`config.mk`:
```
export PLATFORM = ihp-sg13g2
export DESIGN_NAME = dmem_arbiter_flat
export DESIGN_NICKNAME = d
export VERILOG_FILES = /design/src/rtl/dmem_arbiter_if.sv /design/src/rtl/dmem_arbiter.sv /design/src/flat_wrapper.sv
export SDC_FILE = /design/constraint.sdc
export NUM_CORES = 1
export LEC_CHECK = 0
export ABC_AREA = 0
export BUFFER_PORTS_ARGS = -buffer_cell sg13g2_buf_2
export CAP_MARGIN = 20
export CORE_ASPECT_RATIO = 0.6
export CORE_MARGIN = 22
export CORE_UTILIZATION = 31
export CTS_BUF_LIST = sg13g2_buf_2 sg13g2_buf_4 sg13g2_buf_8
export DETAILED_ROUTE_END_ITERATION = 8
export PLACE_DENSITY = 0.79
export SETUP_SLACK_MARGIN = 0.3
export SLEW_MARGIN = 20
export SYNTH_ARGS = -nofsm -noshare
export SYNTH_HDL_FRONTEND = slang
export SYNTH_SLANG_ARGS = --single-unit
```
`constraint.sdc`:
```
create_clock -name clock -period 0.9 [get_ports clock]
set_input_delay 0.18 -clock clock [delete_from_list [all_inputs] [get_ports clock]]
set_output_delay 0.18 -clock clock [all_outputs]
set_load 0.005 [all_outputs]
```
`src/rtl/dmem_arbiter_if.sv`:
```
// Requester and memory-side signals of the data memory arbiter.
// The arbiter takes the slave view; whatever drives the requesters and the memory takes master.
interface dmem_arbiter_if;
  logic        p_req;
  logic        p_wren;
  logic [11:0] p_addr;
  logic [31:0] p_wdata;
  logic        p_gnt;
  logic        p_stall;
  logic        p_rvalid;
  logic [31:0] p_rdata;

  logic        x_req;
  logic        x_wren;
  logic [11:0] x_addr;
  logic [31:0] x_wdata;
  logic        x_gnt;
  logic        x_rvalid;
  logic [31:0] x_rdata;

  logic [11:0] mem_address;
  logic [31:0] mem_data;
  logic        mem_wren;
  logic [31:0] mem_q;

  modport slave (
    input  p_req, p_wren, p_addr, p_wdata,
    input  x_req, x_wren, x_addr, x_wdata,
    input  mem_q,
    output p_gnt, p_stall, p_rvalid, p_rdata,
    output x_gnt, x_rvalid, x_rdata,
    output mem_address, mem_data, mem_wren
  );

  modport master (
    output p_req, p_wren, p_addr, p_wdata,
    output x_req, x_wren, x_addr, x_wdata,
    output mem_q,
    input  p_gnt, p_stall, p_rvalid, p_rdata,
    input  x_gnt, x_rvalid, x_rdata,
    input  mem_address, mem_data, mem_wren
  );
endinterface

```
`src/rtl/dmem_arbiter.sv`:
```
// Shares the single-port data memory between the processor (fixed priority) and a
// secondary master, with a bounded wait for the secondary and read-data steering.
module dmem_arbiter #(
  parameter int MAX_WAIT = 4,
  parameter int WAIT_W   = 4
) (
  input  logic          clock,
  input  logic          reset,
  dmem_arbiter_if.slave bus
);

  localparam logic [WAIT_W-1:0] WAIT_LIMIT = WAIT_W'(MAX_WAIT);

  logic [WAIT_W-1:0] wait_cnt;
  logic [1:0]        rd_owner;
  logic              p_gnt;
  logic              x_gnt;
  logic              p_rvalid;
  logic              x_rvalid;

  always_comb begin
    p_gnt = 1'b0;
    x_gnt = 1'b0;
    if (!reset) begin
      if (bus.x_req && (!bus.p_req || wait_cnt == WAIT_LIMIT))
        x_gnt = 1'b1;
      else if (bus.p_req)
        p_gnt = 1'b1;
    end
  end

  always_comb begin
    bus.mem_address = '0;
    bus.mem_data    = '0;
    bus.mem_wren    = 1'b0;
    if (p_gnt) begin
      bus.mem_address = bus.p_addr;
      bus.mem_data    = bus.p_wdata;
      bus.mem_wren    = bus.p_wren;
    end else if (x_gnt) begin
      bus.mem_address = bus.x_addr;
      bus.mem_data    = bus.x_wdata;
      bus.mem_wren    = bus.x_wren;
    end
  end

  // wait_cnt never passes WAIT_LIMIT: at the limit X wins the next conflict and clears it.
  always_ff @(posedge clock) begin
    if (reset) begin
      wait_cnt <= '0;
      rd_owner <= 2'b00;
    end else begin
      rd_owner <= {x_gnt & ~bus.x_wren, p_gnt & ~bus.p_wren};
      if (!bus.x_req || x_gnt)
        wait_cnt <= '0;
      else if (wait_cnt != WAIT_LIMIT)
        wait_cnt <= wait_cnt + 1'b1;
    end
  end

  // Gating with reset drops a read granted the cycle before reset asserts.
  assign p_rvalid     = rd_owner[0] & ~reset;
  assign x_rvalid     = rd_owner[1] & ~reset;

  assign bus.p_gnt    = p_gnt;
  assign bus.x_gnt    = x_gnt;
  assign bus.p_stall  = bus.p_req & ~p_gnt;
  assign bus.p_rvalid = p_rvalid;
  assign bus.x_rvalid = x_rvalid;
  assign bus.p_rdata  = p_rvalid ? bus.mem_q : '0;
  assign bus.x_rdata  = x_rvalid ? bus.mem_q : '0;

endmodule

```
`src/flat_wrapper.sv`:
```
// flat-port wrapper written by rule: the top's interface ports become plain ports
module dmem_arbiter_flat 
#(
  parameter int MAX_WAIT = 4,
  parameter int WAIT_W   = 4
)
  (clock, reset, bus_p_req, bus_p_wren, bus_p_addr, bus_p_wdata, bus_x_req, bus_x_wren, bus_x_addr, bus_x_wdata, bus_mem_q, bus_p_gnt, bus_p_stall, bus_p_rvalid, bus_p_rdata, bus_x_gnt, bus_x_rvalid, bus_x_rdata, bus_mem_address, bus_mem_data, bus_mem_wren);
  dmem_arbiter_if bus_i ();
  input  logic clock;
  input  logic reset;
  input wire logic [$bits(bus_i.p_req)-1:0] bus_p_req;
  input wire logic [$bits(bus_i.p_wren)-1:0] bus_p_wren;
  input wire logic [$bits(bus_i.p_addr)-1:0] bus_p_addr;
  input wire logic [$bits(bus_i.p_wdata)-1:0] bus_p_wdata;
  input wire logic [$bits(bus_i.x_req)-1:0] bus_x_req;
  input wire logic [$bits(bus_i.x_wren)-1:0] bus_x_wren;
  input wire logic [$bits(bus_i.x_addr)-1:0] bus_x_addr;
  input wire logic [$bits(bus_i.x_wdata)-1:0] bus_x_wdata;
  input wire logic [$bits(bus_i.mem_q)-1:0] bus_mem_q;
  output wire logic [$bits(bus_i.p_gnt)-1:0] bus_p_gnt;
  output wire logic [$bits(bus_i.p_stall)-1:0] bus_p_stall;
  output wire logic [$bits(bus_i.p_rvalid)-1:0] bus_p_rvalid;
  output wire logic [$bits(bus_i.p_rdata)-1:0] bus_p_rdata;
  output wire logic [$bits(bus_i.x_gnt)-1:0] bus_x_gnt;
  output wire logic [$bits(bus_i.x_rvalid)-1:0] bus_x_rvalid;
  output wire logic [$bits(bus_i.x_rdata)-1:0] bus_x_rdata;
  output wire logic [$bits(bus_i.mem_address)-1:0] bus_mem_address;
  output wire logic [$bits(bus_i.mem_data)-1:0] bus_mem_data;
  output wire logic [$bits(bus_i.mem_wren)-1:0] bus_mem_wren;
  assign bus_i.p_req = bus_p_req;
  assign bus_i.p_wren = bus_p_wren;
  assign bus_i.p_addr = bus_p_addr;
  assign bus_i.p_wdata = bus_p_wdata;
  assign bus_i.x_req = bus_x_req;
  assign bus_i.x_wren = bus_x_wren;
  assign bus_i.x_addr = bus_x_addr;
  assign bus_i.x_wdata = bus_x_wdata;
  assign bus_i.mem_q = bus_mem_q;
  assign bus_p_gnt = bus_i.p_gnt;
  assign bus_p_stall = bus_i.p_stall;
  assign bus_p_rvalid = bus_i.p_rvalid;
  assign bus_p_rdata = bus_i.p_rdata;
  assign bus_x_gnt = bus_i.x_gnt;
  assign bus_x_rvalid = bus_i.x_rvalid;
  assign bus_x_rdata = bus_i.x_rdata;
  assign bus_mem_address = bus_i.mem_address;
  assign bus_mem_data = bus_i.mem_data;
  assign bus_mem_wren = bus_i.mem_wren;
  dmem_arbiter #(.MAX_WAIT(MAX_WAIT), .WAIT_W(WAIT_W)) u_core (.clock(clock), .reset(reset), .bus(bus_i));
endmodule
```
Word-level counts from Yosys, hierarchy flattened
Index checks and enable logic that the tools add are counted.

ROM bits: 0. Word-level logic and storage cells: 33. Memories: 0. Bits in writable memories: 0. Latch bits: 0. Flip-flop bits (word level): 6.

Reduce and logical (&&, ||, !) cells: 6. Add/subtract/negate cells: 1. Multiplexer cells: 13. Bitwise gates (word level): 9. $lt $le $gt $ge: 0. Divide/modulo/power cells: 0. Shift operators: 0. Multipliers: 0. Equality and inequality tests: 2.

Operators by type and width (number): $mux 32 (4); $mux 12 (2); $mux 1 (7); $and 1x1->1 (5); $add 4x1->4 const B (1); $eq 4x3->1 const B (1); $ne 4x3->1 const B (1); $not 1->1 (4); $logic_not 1->1 (2); $logic_or 1x1->1 (2); $reduce_or 2->1 (1); $logic_and 1x1->1 (1).

Logic depth before layout (Yosys ltp)
Gate-level depths: netlist (run 1).

Depth after elaboration: 7. Mapped depth: 6. Gate-level depth less buffers: 4.

Worst setup path after synthesis (run 1)
Ideal clock, no wire load.

Path kind: reg-to-output. Start: reg u_core.wait_cnt[0]. End: out bus_mem_data[19]. Data required time: 720 ps. Data arrival time: 821 ps. Slack: -101 ps. Stages on the path, launching flop included: 7. Cell sequence: dfrbpq_1 nor3_2 a21o_1 buf_8 buf_8 nand3_1 a21oi_1.

Word-level cells in the longest chain between the ends: 7.

RTL lines: start, declared (line dmem_arbiter.sv:14) `logic [WAIT_W-1:0] wait_cnt;`; start signal, assigned (line dmem_arbiter.sv:57) `wait_cnt <= wait_cnt + 1'b1;`; $eq 4x3->1 * (line dmem_arbiter.sv:25) `if (bus.x_req && (!bus.p_req || wait_cnt == WAIT_LIMIT))`; $logic_or 1x1->1 * (line dmem_arbiter.sv:25); $logic_and 1x1->1 * (line dmem_arbiter.sv:25); $mux 1 (line dmem_arbiter.sv:25); $mux 1 (line dmem_arbiter.sv:24) `if (!reset) begin`; $mux 32 (line dmem_arbiter.sv:40) `end else if (x_gnt) begin`; $mux 32 * (line dmem_arbiter.sv:36) `if (p_gnt) begin`; end, declared (line flat_wrapper.sv:28) `output wire logic [$bits(bus_i.mem_data)-1:0] bus_mem_data;`.

Mark *: on every way between the ends. The rest lies on a longest branch, timed or not.

Final worst setup path (run 1)
Start: reg u_core.wait_cnt[0]. End: out bus_mem_data[20].

The elaborated chain is that of the path after synthesis.

==> flow_summary_export.csv, run 1 <==
group,metric,value,unit
logic_synthesis,synth_warnings,1,
pwr,finalPower,1.39,mW
placed_design,dp_cells,533,
run,drv_cap,0,
timing,maxSlewViolCount,0,
routing,maxUsedRoutingLayer,"Metal4",
critical_path,end_kind,"output pin",
layout,drive_gt1_frac,0.636,
timing,max_freq,742,MHz
timing,rsz0062_at_grt,"true",
routing,routed_wl,16800,um
floorplan,core_area,8160,um^2
clock_tree,cts_sinks,6,
logic_synthesis,synth_top_area_frac,0.220,
clock_tree,cts.path.max_buffers,2,
critical_path,crit_required,0.72,ns
clock_tree,insertion_delay,0.16,ns
clock_tree,cts_hold_repair.buffers,0,
clock_tree,clk_pin_slew,0.03,ns
logic_synthesis,seq_area_frac_synth,0.110,
timing,tightestPinTransition,0.196,ns
timing,layout_setup_ws,-0.448,ns
timing,relSlewSlack,0.922,
routing,metal2Wirelength,9030,um
grt,track_usage,0.103,
timing,clock_skew,0.00152,ns
timing,fin_setup_tns,-24.36,ns
placed_design,io_buffers,239,
grt,grt_pass1_wl,22000,um
pwr,p_leak,196,nW
layout,final_common_cell,"buf_2",
layout,nets,679,
logic_synthesis,syn_inst,259,
routing,initialDrtViolationCount,180,
placed_design,gp_congestion,0.653,
routing,post_drt_wl_per_cell,30.4,um
hold_path,worstHoldPathType,"in -> reg",
floorplan,nWellTaps,0,
timing,post-route-min-period,1.35,ns
grt,grt_pass1_vias,2748,
critical_path,path_max_fanout,8,
layout,area_growth,133,%
placed_design,place_hpwl,13800,um
critical_path,worstPathArrival,1.17,ns
logic_synthesis,yosysUniqueCellTypes,22,
clock_tree,h-tree-depth,1,
timing,drv_fanout,0,
grt,grt_overflow,0,
pwr,p_per_area,222,nW/um^2
floorplan,die-area,19000,um^2
layout,diodes,0,
layout,layout_common_cells,"250 x buf_2, 65 x and2_1, 45 x nand3_1",
floorplan,fp.dieH,116,um
timing,fin_crit_sh,1.50,
floorplan,die_x,164,um
clock_tree,cts_root_buffer,"buf_4",
routing,metal3_length,7230,um
logic_synthesis,synth_area_leaders,"and2_1 22%, a21oi_1 17%, nand3_1 15%",
clock_tree,cts_tree,"done",
layout,stdcell_count,552,
logic_synthesis,avgSynthCellArea,10.4,um^2
pwr,max-vdd-ir-drop,3.49,mV
timing,finalHoldViolations,0,
routing,ant_nets,0,
logic_synthesis,synth_top_cell_by_area,"and2_1",
routing,wl_metal4,536,um
run_status,status,"complete, but fails checks",
logic_synthesis,synth_seq_cells,6,
timing,setup_violations,116,
floorplan,rows,18,
grt,antenna_found_initial,0,
run_status,violations,"negative setup slack",
logic_synthesis,synth_area,2680,um^2
critical_path,path_class,"reg -> out",
floorplan,start_util,0.329,
routing,avgViaCountPerCell,5.23,
routing,drc_errors,0,
critical_path,startpoint_type,"flop",
clock_tree,cts_buffers,3,
routing,dr_total_vias,2886,
grt,grt_max_degree,9,
routing,drtPass1Iterations,4,
floorplan,ios,240,
[logic make-up (layout without fill, tap and decap cells)]
group                     Yosys count  count (layout)  share of synthesized area
other                               1               6                    0.00270
xor gates and xnor gates            2               2                     0.0108
DFF                                 6               6                      0.110
and+or+nand+nor                   170             170                      0.548
buffers and inverters              30             318                      0.158
AOI/OAI and AO/OA                  50              50                      0.170
[metal layers]
layer / vias to the layer above / GRT usage
Metal5: - / 0
Metal4: 0 / 0
Metal3: 82 / 0.160
Metal2: 1361 / 0.263
Metal1: 1443 / -
[repair_timing]
item                                    in CTS  in global routing
pin swaps                                   20                 34
resized for setup                           44                 67
endpoints found under the setup margin     120                120
setup buffers                               10                  5
[state kept, by name, summed over array words and instances (netlist names)]
name / cells
u_core.wait_cnt: 4
u_core.rd_owner: 2
[power by group]
group | switching, mW | internal (mW) | total, mW
logic | 0.331 | 0.465 | 0.796
clock network | 0.0784 | 0.143 | 0.221
registers | 0.00158 | 0.368 | 0.369
total | 0.411 | 0.976 | 1.39
[synthesized netlist by cell type (all sizes together)]
| cell | number |
|---|---|
| and2 | 65 |
| a21oi | 49 |
| nand2 | 46 |
| nand3 | 45 |
| buf | 28 |
| dfrbpq | 6 |
| nor2b | 5 |
| nor2 | 4 |
| nor3 | 2 |
| xnor2 | 2 |
| a21o | 1 |
| and3 | 1 |
| dlygate4sd1 | 1 |
| inv | 1 |
| nand3b | 1 |
| nor4 | 1 |
| tiehi | 1 |
[path summary, 6_finish.rpt]
| path | startpoint | end | slack [ns] | depth (start not counted) |
|---|---|---|---|---|
| max | u_core.wait_cnt[0]$_SDFFE_PP0P_ | bus_mem_data[20] | -0.45 | 7 |
| min | bus_p_wren | u_core.rd_owner[0]$_SDFF_PP0_ | 0.14 | 2 |
| max reg2reg | u_core.wait_cnt[0]$_SDFFE_PP0P_ | u_core.rd_owner[1]$_SDFF_PP0_ | -0.24 | 10 |
| min reg2reg | u_core.wait_cnt[2]$_SDFFE_PP0P_ | u_core.wait_cnt[2]$_SDFFE_PP0P_ | 0.42 | 3 |
[critical path, stage by stage (launching register included)]
cell	delay, ns
dfrbpq_2	0.19
nor3_2	0.12
a21o_2	0.18
buf_2	0.10
buf_8	0.08
nand3_1	0.12
a21oi_1	0.11
buf_2	0.11
[area by class of cell]
cell class / count / area [um^2]
repair buffers: 313 / 3650
inverters: 1 / 5.44
flip-flops and latches: 6 / 299
clock buffers: 4 / 52.6
fillers: 383 / 1930
tie cells: 6 / 43.5
multi-input cells: 222 / 2190
[per-stage QoR]
step                      utilization  setup WS (ns)  hold slack [ns]  area, um^2
final                           0.764         -0.448            0.144        6240
after global routing            0.764         -0.506            0.139        6240
after CTS                       0.691         -0.367            0.135        5640
after detailed placement        0.638         -0.254            0.304        5210
after global placement          0.638         -0.204            0.301        5210
after floorplan                     -        -0.0757            0.233        2890
Note: power is estimated with default switching activity, not from simulation.
==> run 2: changes to the inputs <==
--- a/config.mk
+++ b/config.mk
@@ -13,7 +13,7 @@
 export CORE_UTILIZATION = 31
 export CTS_BUF_LIST = sg13g2_buf_2 sg13g2_buf_4 sg13g2_buf_8
 export DETAILED_ROUTE_END_ITERATION = 8
-export PLACE_DENSITY = 0.79
+export PLACE_DENSITY = 0.8
 export SETUP_SLACK_MARGIN = 0.3
 export SLEW_MARGIN = 20
 export SYNTH_ARGS = -nofsm -noshare
==> constraint.sdc (replaced) <==
create_clock -name clock -period 0.9 [get_ports clock]
set_input_delay 0.27 -clock clock [delete_from_list [all_inputs] [get_ports clock]]
set_output_delay 0.27 -clock clock [all_outputs]
set_load 0.005 [all_outputs]
==> flow_summary_export.csv, run 2 (synthesis gave the netlist of run 1 again) <==
group,metric,value,unit
floorplan,rows,18,
timing,rsz0062_at_grt,"true",
run_status,status,"complete, but fails checks",
pwr,combPwrFrac,0.568,
routing,post_drt_wl_per_cell,31.0,um
routing,metal3_length,6440,um
clock_tree,insertion_delay,0.17,ns
layout,final_common_cell,"buf_2",
pwr,internal-power,0.976,mW
layout,nets,688,
critical_path,r2r_start,"u_core.wait_cnt[3]$_SDFFE_PP0P_",
layout,stdcell_count,561,
critical_path,crit_required,0.63,ns
routing,routed_wl,17400,um
placed_design,place_hpwl,13700,um
routing,avgViaCountPerCell,5.46,
placed_design,post-place-ws,-0.442,ns
routing,initialDrtViolationCount,206,
floorplan,die-area,19000,um^2
grt,grt_max_degree,9,
layout,final_util,0.758,
layout,top_register,"u_core.wait_cnt",
routing,ant_nets,0,
floorplan,die_x,164,um
clock_tree,cts_sinks,6,
critical_path,end_kind,"output pin",
placed_design,io_buffers,239,
timing,maxSlewViolCount,0,
timing,drv_fanout,0,
timing,layout_setup_ws,-0.538,ns
timing,post-route-min-period,1.44,ns
critical_path,crit_path_start,"u_core.wait_cnt[3]$_SDFFE_PP0P_",
grt,antenna_found_initial,0,
layout,area_growth,131,%
grt,grt_overflow,0,
placed_design,dp_cells,547,
timing,finalHoldViolations,0,
timing,clock_skew,0.00259,ns
clock_tree,h-tree-depth,1,
clock_tree,cts_buffers,3,
critical_path,path_max_fanout,5,
timing,fin_crit_sh,1.60,
clock_tree,cts_tree,"done",
floorplan,fp.dieH,116,um
routing,drtPass1Iterations,4,
clock_tree,cts_root_buffer,"buf_4",
layout,drive_gt1_frac,0.574,
critical_path,worstPathArrival,1.17,ns
timing,setup_violations,119,
layout,diodes,0,
critical_path,path_class,"reg -> out",
run_status,violations,"negative setup slack",
run,drv_cap,0,
pwr,seqPwrFrac,0.265,
critical_path,startpoint_type,"flop",
clock_tree,cts_hold_repair.buffers,0,
pwr,p_per_area,225,nW/um^2
timing,max_freq,696,MHz
timing,relSlewSlack,0.941,
floorplan,nWellTaps,0,
pwr,p_leak,205,nW
pwr,clockPowerShare,0.167,
floorplan,ios,240,
clock_tree,clk_pin_slew,0.04,ns
layout,layout_common_cells,"246 x buf_2, 65 x and2_1, 45 x nand3_1",
grt,grt_pass1_vias,2909,
grt,track_usage,0.107,
routing,wl_metal4,1120,um
grt,grt_pass1_wl,22600,um
hold_path,min-delay-start,"bus_x_wren",
pwr,finalPower,1.39,mW
clock_tree,cts.path.max_buffers,2,
hold_path,worstHoldPathType,"in -> reg",
routing,drc_errors,0,
routing,metal2Wirelength,9790,um
routing,dr_total_vias,3061,
placed_design,gp_congestion,0.629,
layout,largest_register_ffs,4,
floorplan,core_area,8160,um^2
layout,reg.largest.list,"u_core.wait_cnt (4), u_core.rd_owner (2)",
pwr,swShare,0.300,
timing,tightestPinTransition,0.147,ns
pwr,max-vdd-ir-drop,13.1,mV
pwr,switching_power,0.418,mW
floorplan,start_util,0.329,
==> run 2: cell types whose count changed in the layout (fill, tap and decap cells not counted), sizes merged <==
| cell | before | now |
|---|---|---|
| buf | 317 | 326 |
==> run 2: worst max-delay path: stages (launching register included) <==
cell	delay, ns
dfrbpq_2	0.20
nor3_2	0.12
a21o_2	0.16
buf_4	0.12
buf_8	0.08
nand3_1	0.10
a21oi_1	0.12
buf_2	0.11
==> run 2: layer usage <==
layer | vias up | GRT usage | part of all wire
Metal1 | 1460 | - | -
Metal4 | 2 | 0.00613 | 0.064
Metal2 | 1428 | 0.293 | 0.56
Metal3 | 171 | 0.147 | 0.37
Metal5 | - | 0 | 0.0014
==> run 2: path summary, 6_finish.rpt <==
kind         slack [ns]                               to  cells past startpoint
max reg2reg       -0.23    u_core.rd_owner[0]$_SDFF_PP0_                      9
min                0.23    u_core.rd_owner[1]$_SDFF_PP0_                      2
max               -0.54                  bus_mem_data[2]                      7
min reg2reg        0.36  u_core.wait_cnt[3]$_SDFFE_PP0P_                      2
==> run 2: what timing repair did <==
item	in CTS	in global routing
setup endpoints to repair	120	120
setup buffers	3	7
pin swaps	15	28
gates resized for setup	37	41
==> run 2: metrics by stage <==
stage               setup TNS [ns]  instance area [um^2]  hold slack [ns]
detailed placement          -30.31                  5350            0.336
global placement            -27.58                  5350            0.328
CTS                         -32.14                  5790            0.225
global route                -39.33                  6190            0.222
floorplan                    -9.42                  2930            0.259
finish                      -34.34                  6190            0.227
==> run 2: power by group through the flow <==
stage | Clock [mW] | Sequential [mW] | Combinational (mW)
4_1_cts | 0.223 | 0.369 | 0.693
3_3_place_gp | 0 | 0.372 | 0.616
5_1_grt | 0.250 | 0.369 | 0.842
3_5_place_dp | 0 | 0.372 | 0.638
6_report | 0.233 | 0.369 | 0.792
2_1_floorplan | 0 | 0.373 | 0.266
==> run 2: cell type report <==
class                           instances  area [um^2]
Sequential cell                         6          299
Timing Repair Buffer                  322         3720
Multi-Input combinational cell        222         2070
Inverter                                1         5.44
Clock buffer                            4         52.6
Fill cell                             354         1970
Tie cell                                6         43.5
==> run 3: changes to the inputs <==
--- a/config.mk
+++ b/config.mk
@@ -10,10 +10,10 @@
 export CAP_MARGIN = 20
 export CORE_ASPECT_RATIO = 0.6
 export CORE_MARGIN = 22
-export CORE_UTILIZATION = 31
+export CORE_UTILIZATION = 35
 export CTS_BUF_LIST = sg13g2_buf_2 sg13g2_buf_4 sg13g2_buf_8
 export DETAILED_ROUTE_END_ITERATION = 8
-export PLACE_DENSITY = 0.8
+export PLACE_DENSITY = 0.86
 export SETUP_SLACK_MARGIN = 0.3
 export SLEW_MARGIN = 20
 export SYNTH_ARGS = -nofsm -noshare
==> constraint.sdc (replaced) <==
create_clock -name clock -period 1.45 [get_ports clock]
set_input_delay 0.435 -clock clock [delete_from_list [all_inputs] [get_ports clock]]
set_output_delay 0.435 -clock clock [all_outputs]
set_load 0.005 [all_outputs]
==> flow_summary_export.csv, run 3 (synthesis gave the netlist of run 1 again) <==
group,metric,value,unit
placed_design,gp_congestion,0.676,
run,drv_cap,0,
clock_tree,cts_tree,"done",
layout,reg.largest.list,"u_core.wait_cnt (4), u_core.rd_owner (2)",
timing,relSlewSlack,0.905,
layout,final_util,0.950,
hold_path,worstHoldPathType,"reg -> reg",
timing,finalHoldViolations,0,
grt,grt_max_degree,9,
timing,fin_crit_sh,1.13,
floorplan,die_x,157,um
grt,grt_pass1_vias,2939,
critical_path,crit_required,1.02,ns
critical_path,worstPathArrival,1.21,ns
layout,area_growth,157,%
clock_tree,cts_sinks,6,
pwr,seqPwrFrac,0.240,
pwr,p_leak,144,nW
critical_path,reg2reg_to,"u_core.rd_owner[1]$_SDFF_PP0_",
routing,drc_errors,0,
routing,ant_nets,0,
layout,drive_gt1_frac,0.726,
layout,fin_area,6890,um^2
timing,clock_skew,0.00616,ns
layout,diodes,0,
critical_path,path_cells,"nor3_2 > a21o_2 > buf_16 > buf_8 > nand3_1 > a21oi_2 > buf_2",
clock_tree,h-tree-depth,1,
hold_path,worst_hold_path.num_cells,2,
timing,layout_setup_ws,-0.193,ns
timing,drv_fanout,0,
clock_tree,clk_pin_slew,0.04,ns
grt,grt_pass1_wl,24700,um
critical_path,r2r_start,"u_core.wait_cnt[0]$_SDFFE_PP0P_",
floorplan,fp.dieH,112,um
clock_tree,cts_root_buffer,"buf_4",
pwr,max-vdd-ir-drop,2.61,mV
floorplan,ios,240,
layout,top_register,"u_core.wait_cnt",
floorplan,nWellTaps,0,
run_status,violations,"negative setup slack",
timing,setup_violations,48,
grt,grt_overflow,0,
routing,post_drt_wl_per_cell,37.7,um
timing,rsz0062_at_grt,"true",
layout,nets,683,
hold_path,min-delay-start,"u_core.wait_cnt[3]$_SDFFE_PP0P_",
pwr,switching_power,0.307,mW
run_status,status,"complete, but fails checks",
layout,largest_register_ffs,4,
critical_path,worstRegToRegCells,7,
grt,track_usage,0.130,
routing,dr_total_vias,3400,
clock_tree,cts.path.max_buffers,2,
routing,initialDrtViolationCount,370,
layout,layout_common_cells,"244 x buf_2, 64 x and2_1, 45 x nand3_1",
routing,drtPass1Iterations,4,
critical_path,end_kind,"output pin",
clock_tree,cts_buffers,3,
pwr,swShare,0.321,
critical_path,path_max_fanout,7,
timing,tightestPinTransition,0.239,ns
critical_path,critPathMaxStageDelay,0.20,ns
floorplan,start_util,0.370,
floorplan,rows,17,
timing,post-route-min-period,1.64,ns
floorplan,core_area,7250,um^2
clock_tree,cts_hold_repair.buffers,0,
critical_path,crit_family,"compound AO/OA/AOI/OAI gates",
hold_path,min_to,"u_core.wait_cnt[3]$_SDFFE_PP0P_",
critical_path,startpoint_type,"flop",
critical_path,path_class,"reg -> out",
grt,antenna_found_initial,0,
pwr,combPwrFrac,0.630,
pwr,p_per_area,139,nW/um^2
critical_path,cp_num_buf_inv,3,
placed_design,post-place-ws,-0.165,ns
timing,maxSlewViolCount,0,
placed_design,place_area,5340,um^2
critical_path,r2r_slack,0.21,ns
routing,avgViaCountPerCell,6.13,
clock_tree,insertion_delay,0.16,ns
pwr,clockPowerShare,0.130,
layout,final_common_cell,"buf_2",
placed_design,io_buffers,239,
floorplan,die-area,17600,um^2
placed_design,place_hpwl,13900,um
pwr,internal-power,0.649,mW
routing,routed_wl,20900,um
critical_path,critPathSlowestCell,"a21o_2",
timing,max_freq,609,MHz
-- run 3: stage by stage --
step / power (mW) / cells / setup TNS (ns) / hold slack (ns)
after global placement: 0.622 / 532 / -4.78 / 0.322
after detailed placement: 0.635 / 533 / -6.27 / 0.340
after floorplan: 0.417 / 264 / 0 / 0.283
after global routing: 0.984 / 555 / -9.49 / 0.385
after CTS: 0.843 / 547 / -4.05 / 0.349
final: 0.956 / 555 / -7.32 / 0.374
-- run 3: cell type report --
cell class	count	area [um^2]
clock buffers	3	43.5
repair buffers	317	4100
multi-input cells	222	2380
inverters	1	18.1
tie cells	6	43.5
flip-flops and latches	6	299
fillers	130	363
-- run 3: metal layers --
| layer | track usage | vias to the layer above | wire length [um] |
|---|---|---|---|
| Metal2 | 0.328 | 1630 | 9720 |
| Metal4 | 0.00798 | 0 | 2290 |
| Metal3 | 0.202 | 322 | 8930 |
| Metal1 | - | 1448 | - |
| Metal5 | 0 | - | 0 |
-- run 3: repair_timing --
action / in CTS / in global routing
pin swaps: 45 / 55
endpoints found under the setup margin: 119 / 119
setup buffers: 11 / 8
resized for setup: 110 / 56
-- run 3: how the worst max path moves through the flow --
stage | to | slack [ns] | startpoint | depth (start not counted)
global placement | bus_mem_data[17] | -0.13 | bus_x_req | 8
floorplan | bus_mem_address[10] | 0.12 | bus_x_req | 6
finish | bus_mem_data[3] | -0.19 | u_core.wait_cnt[0]$_SDFFE_PP0P_ | 7
global route | bus_mem_data[3] | -0.24 | u_core.wait_cnt[1]$_SDFFE_PP0P_ | 7
detailed placement | bus_mem_data[12] | -0.17 | bus_p_req | 8
CTS | bus_mem_data[12] | -0.11 | bus_x_req | 8
-- run 3: power groups by stage --
| stage | clock network (mW) | registers [mW] | logic [mW] |
|---|---|---|---|
| after detailed placement | 0 | 0.230 | 0.404 |
| final | 0.124 | 0.229 | 0.602 |
| after floorplan | 0 | 0.231 | 0.186 |
| after global routing | 0.127 | 0.229 | 0.627 |
| after global placement | 0 | 0.230 | 0.392 |
| after CTS | 0.113 | 0.229 | 0.502 |
-- run 3: worst reg2reg max path, stage by stage (launching register included) --
cell	delay, ns
dfrbpq_2	0.19
nor3_2	0.15
a21o_2	0.20
buf_8	0.11
nand2_2	0.07
buf_1	0.09
buf_1	0.08
nor3_1	0.18
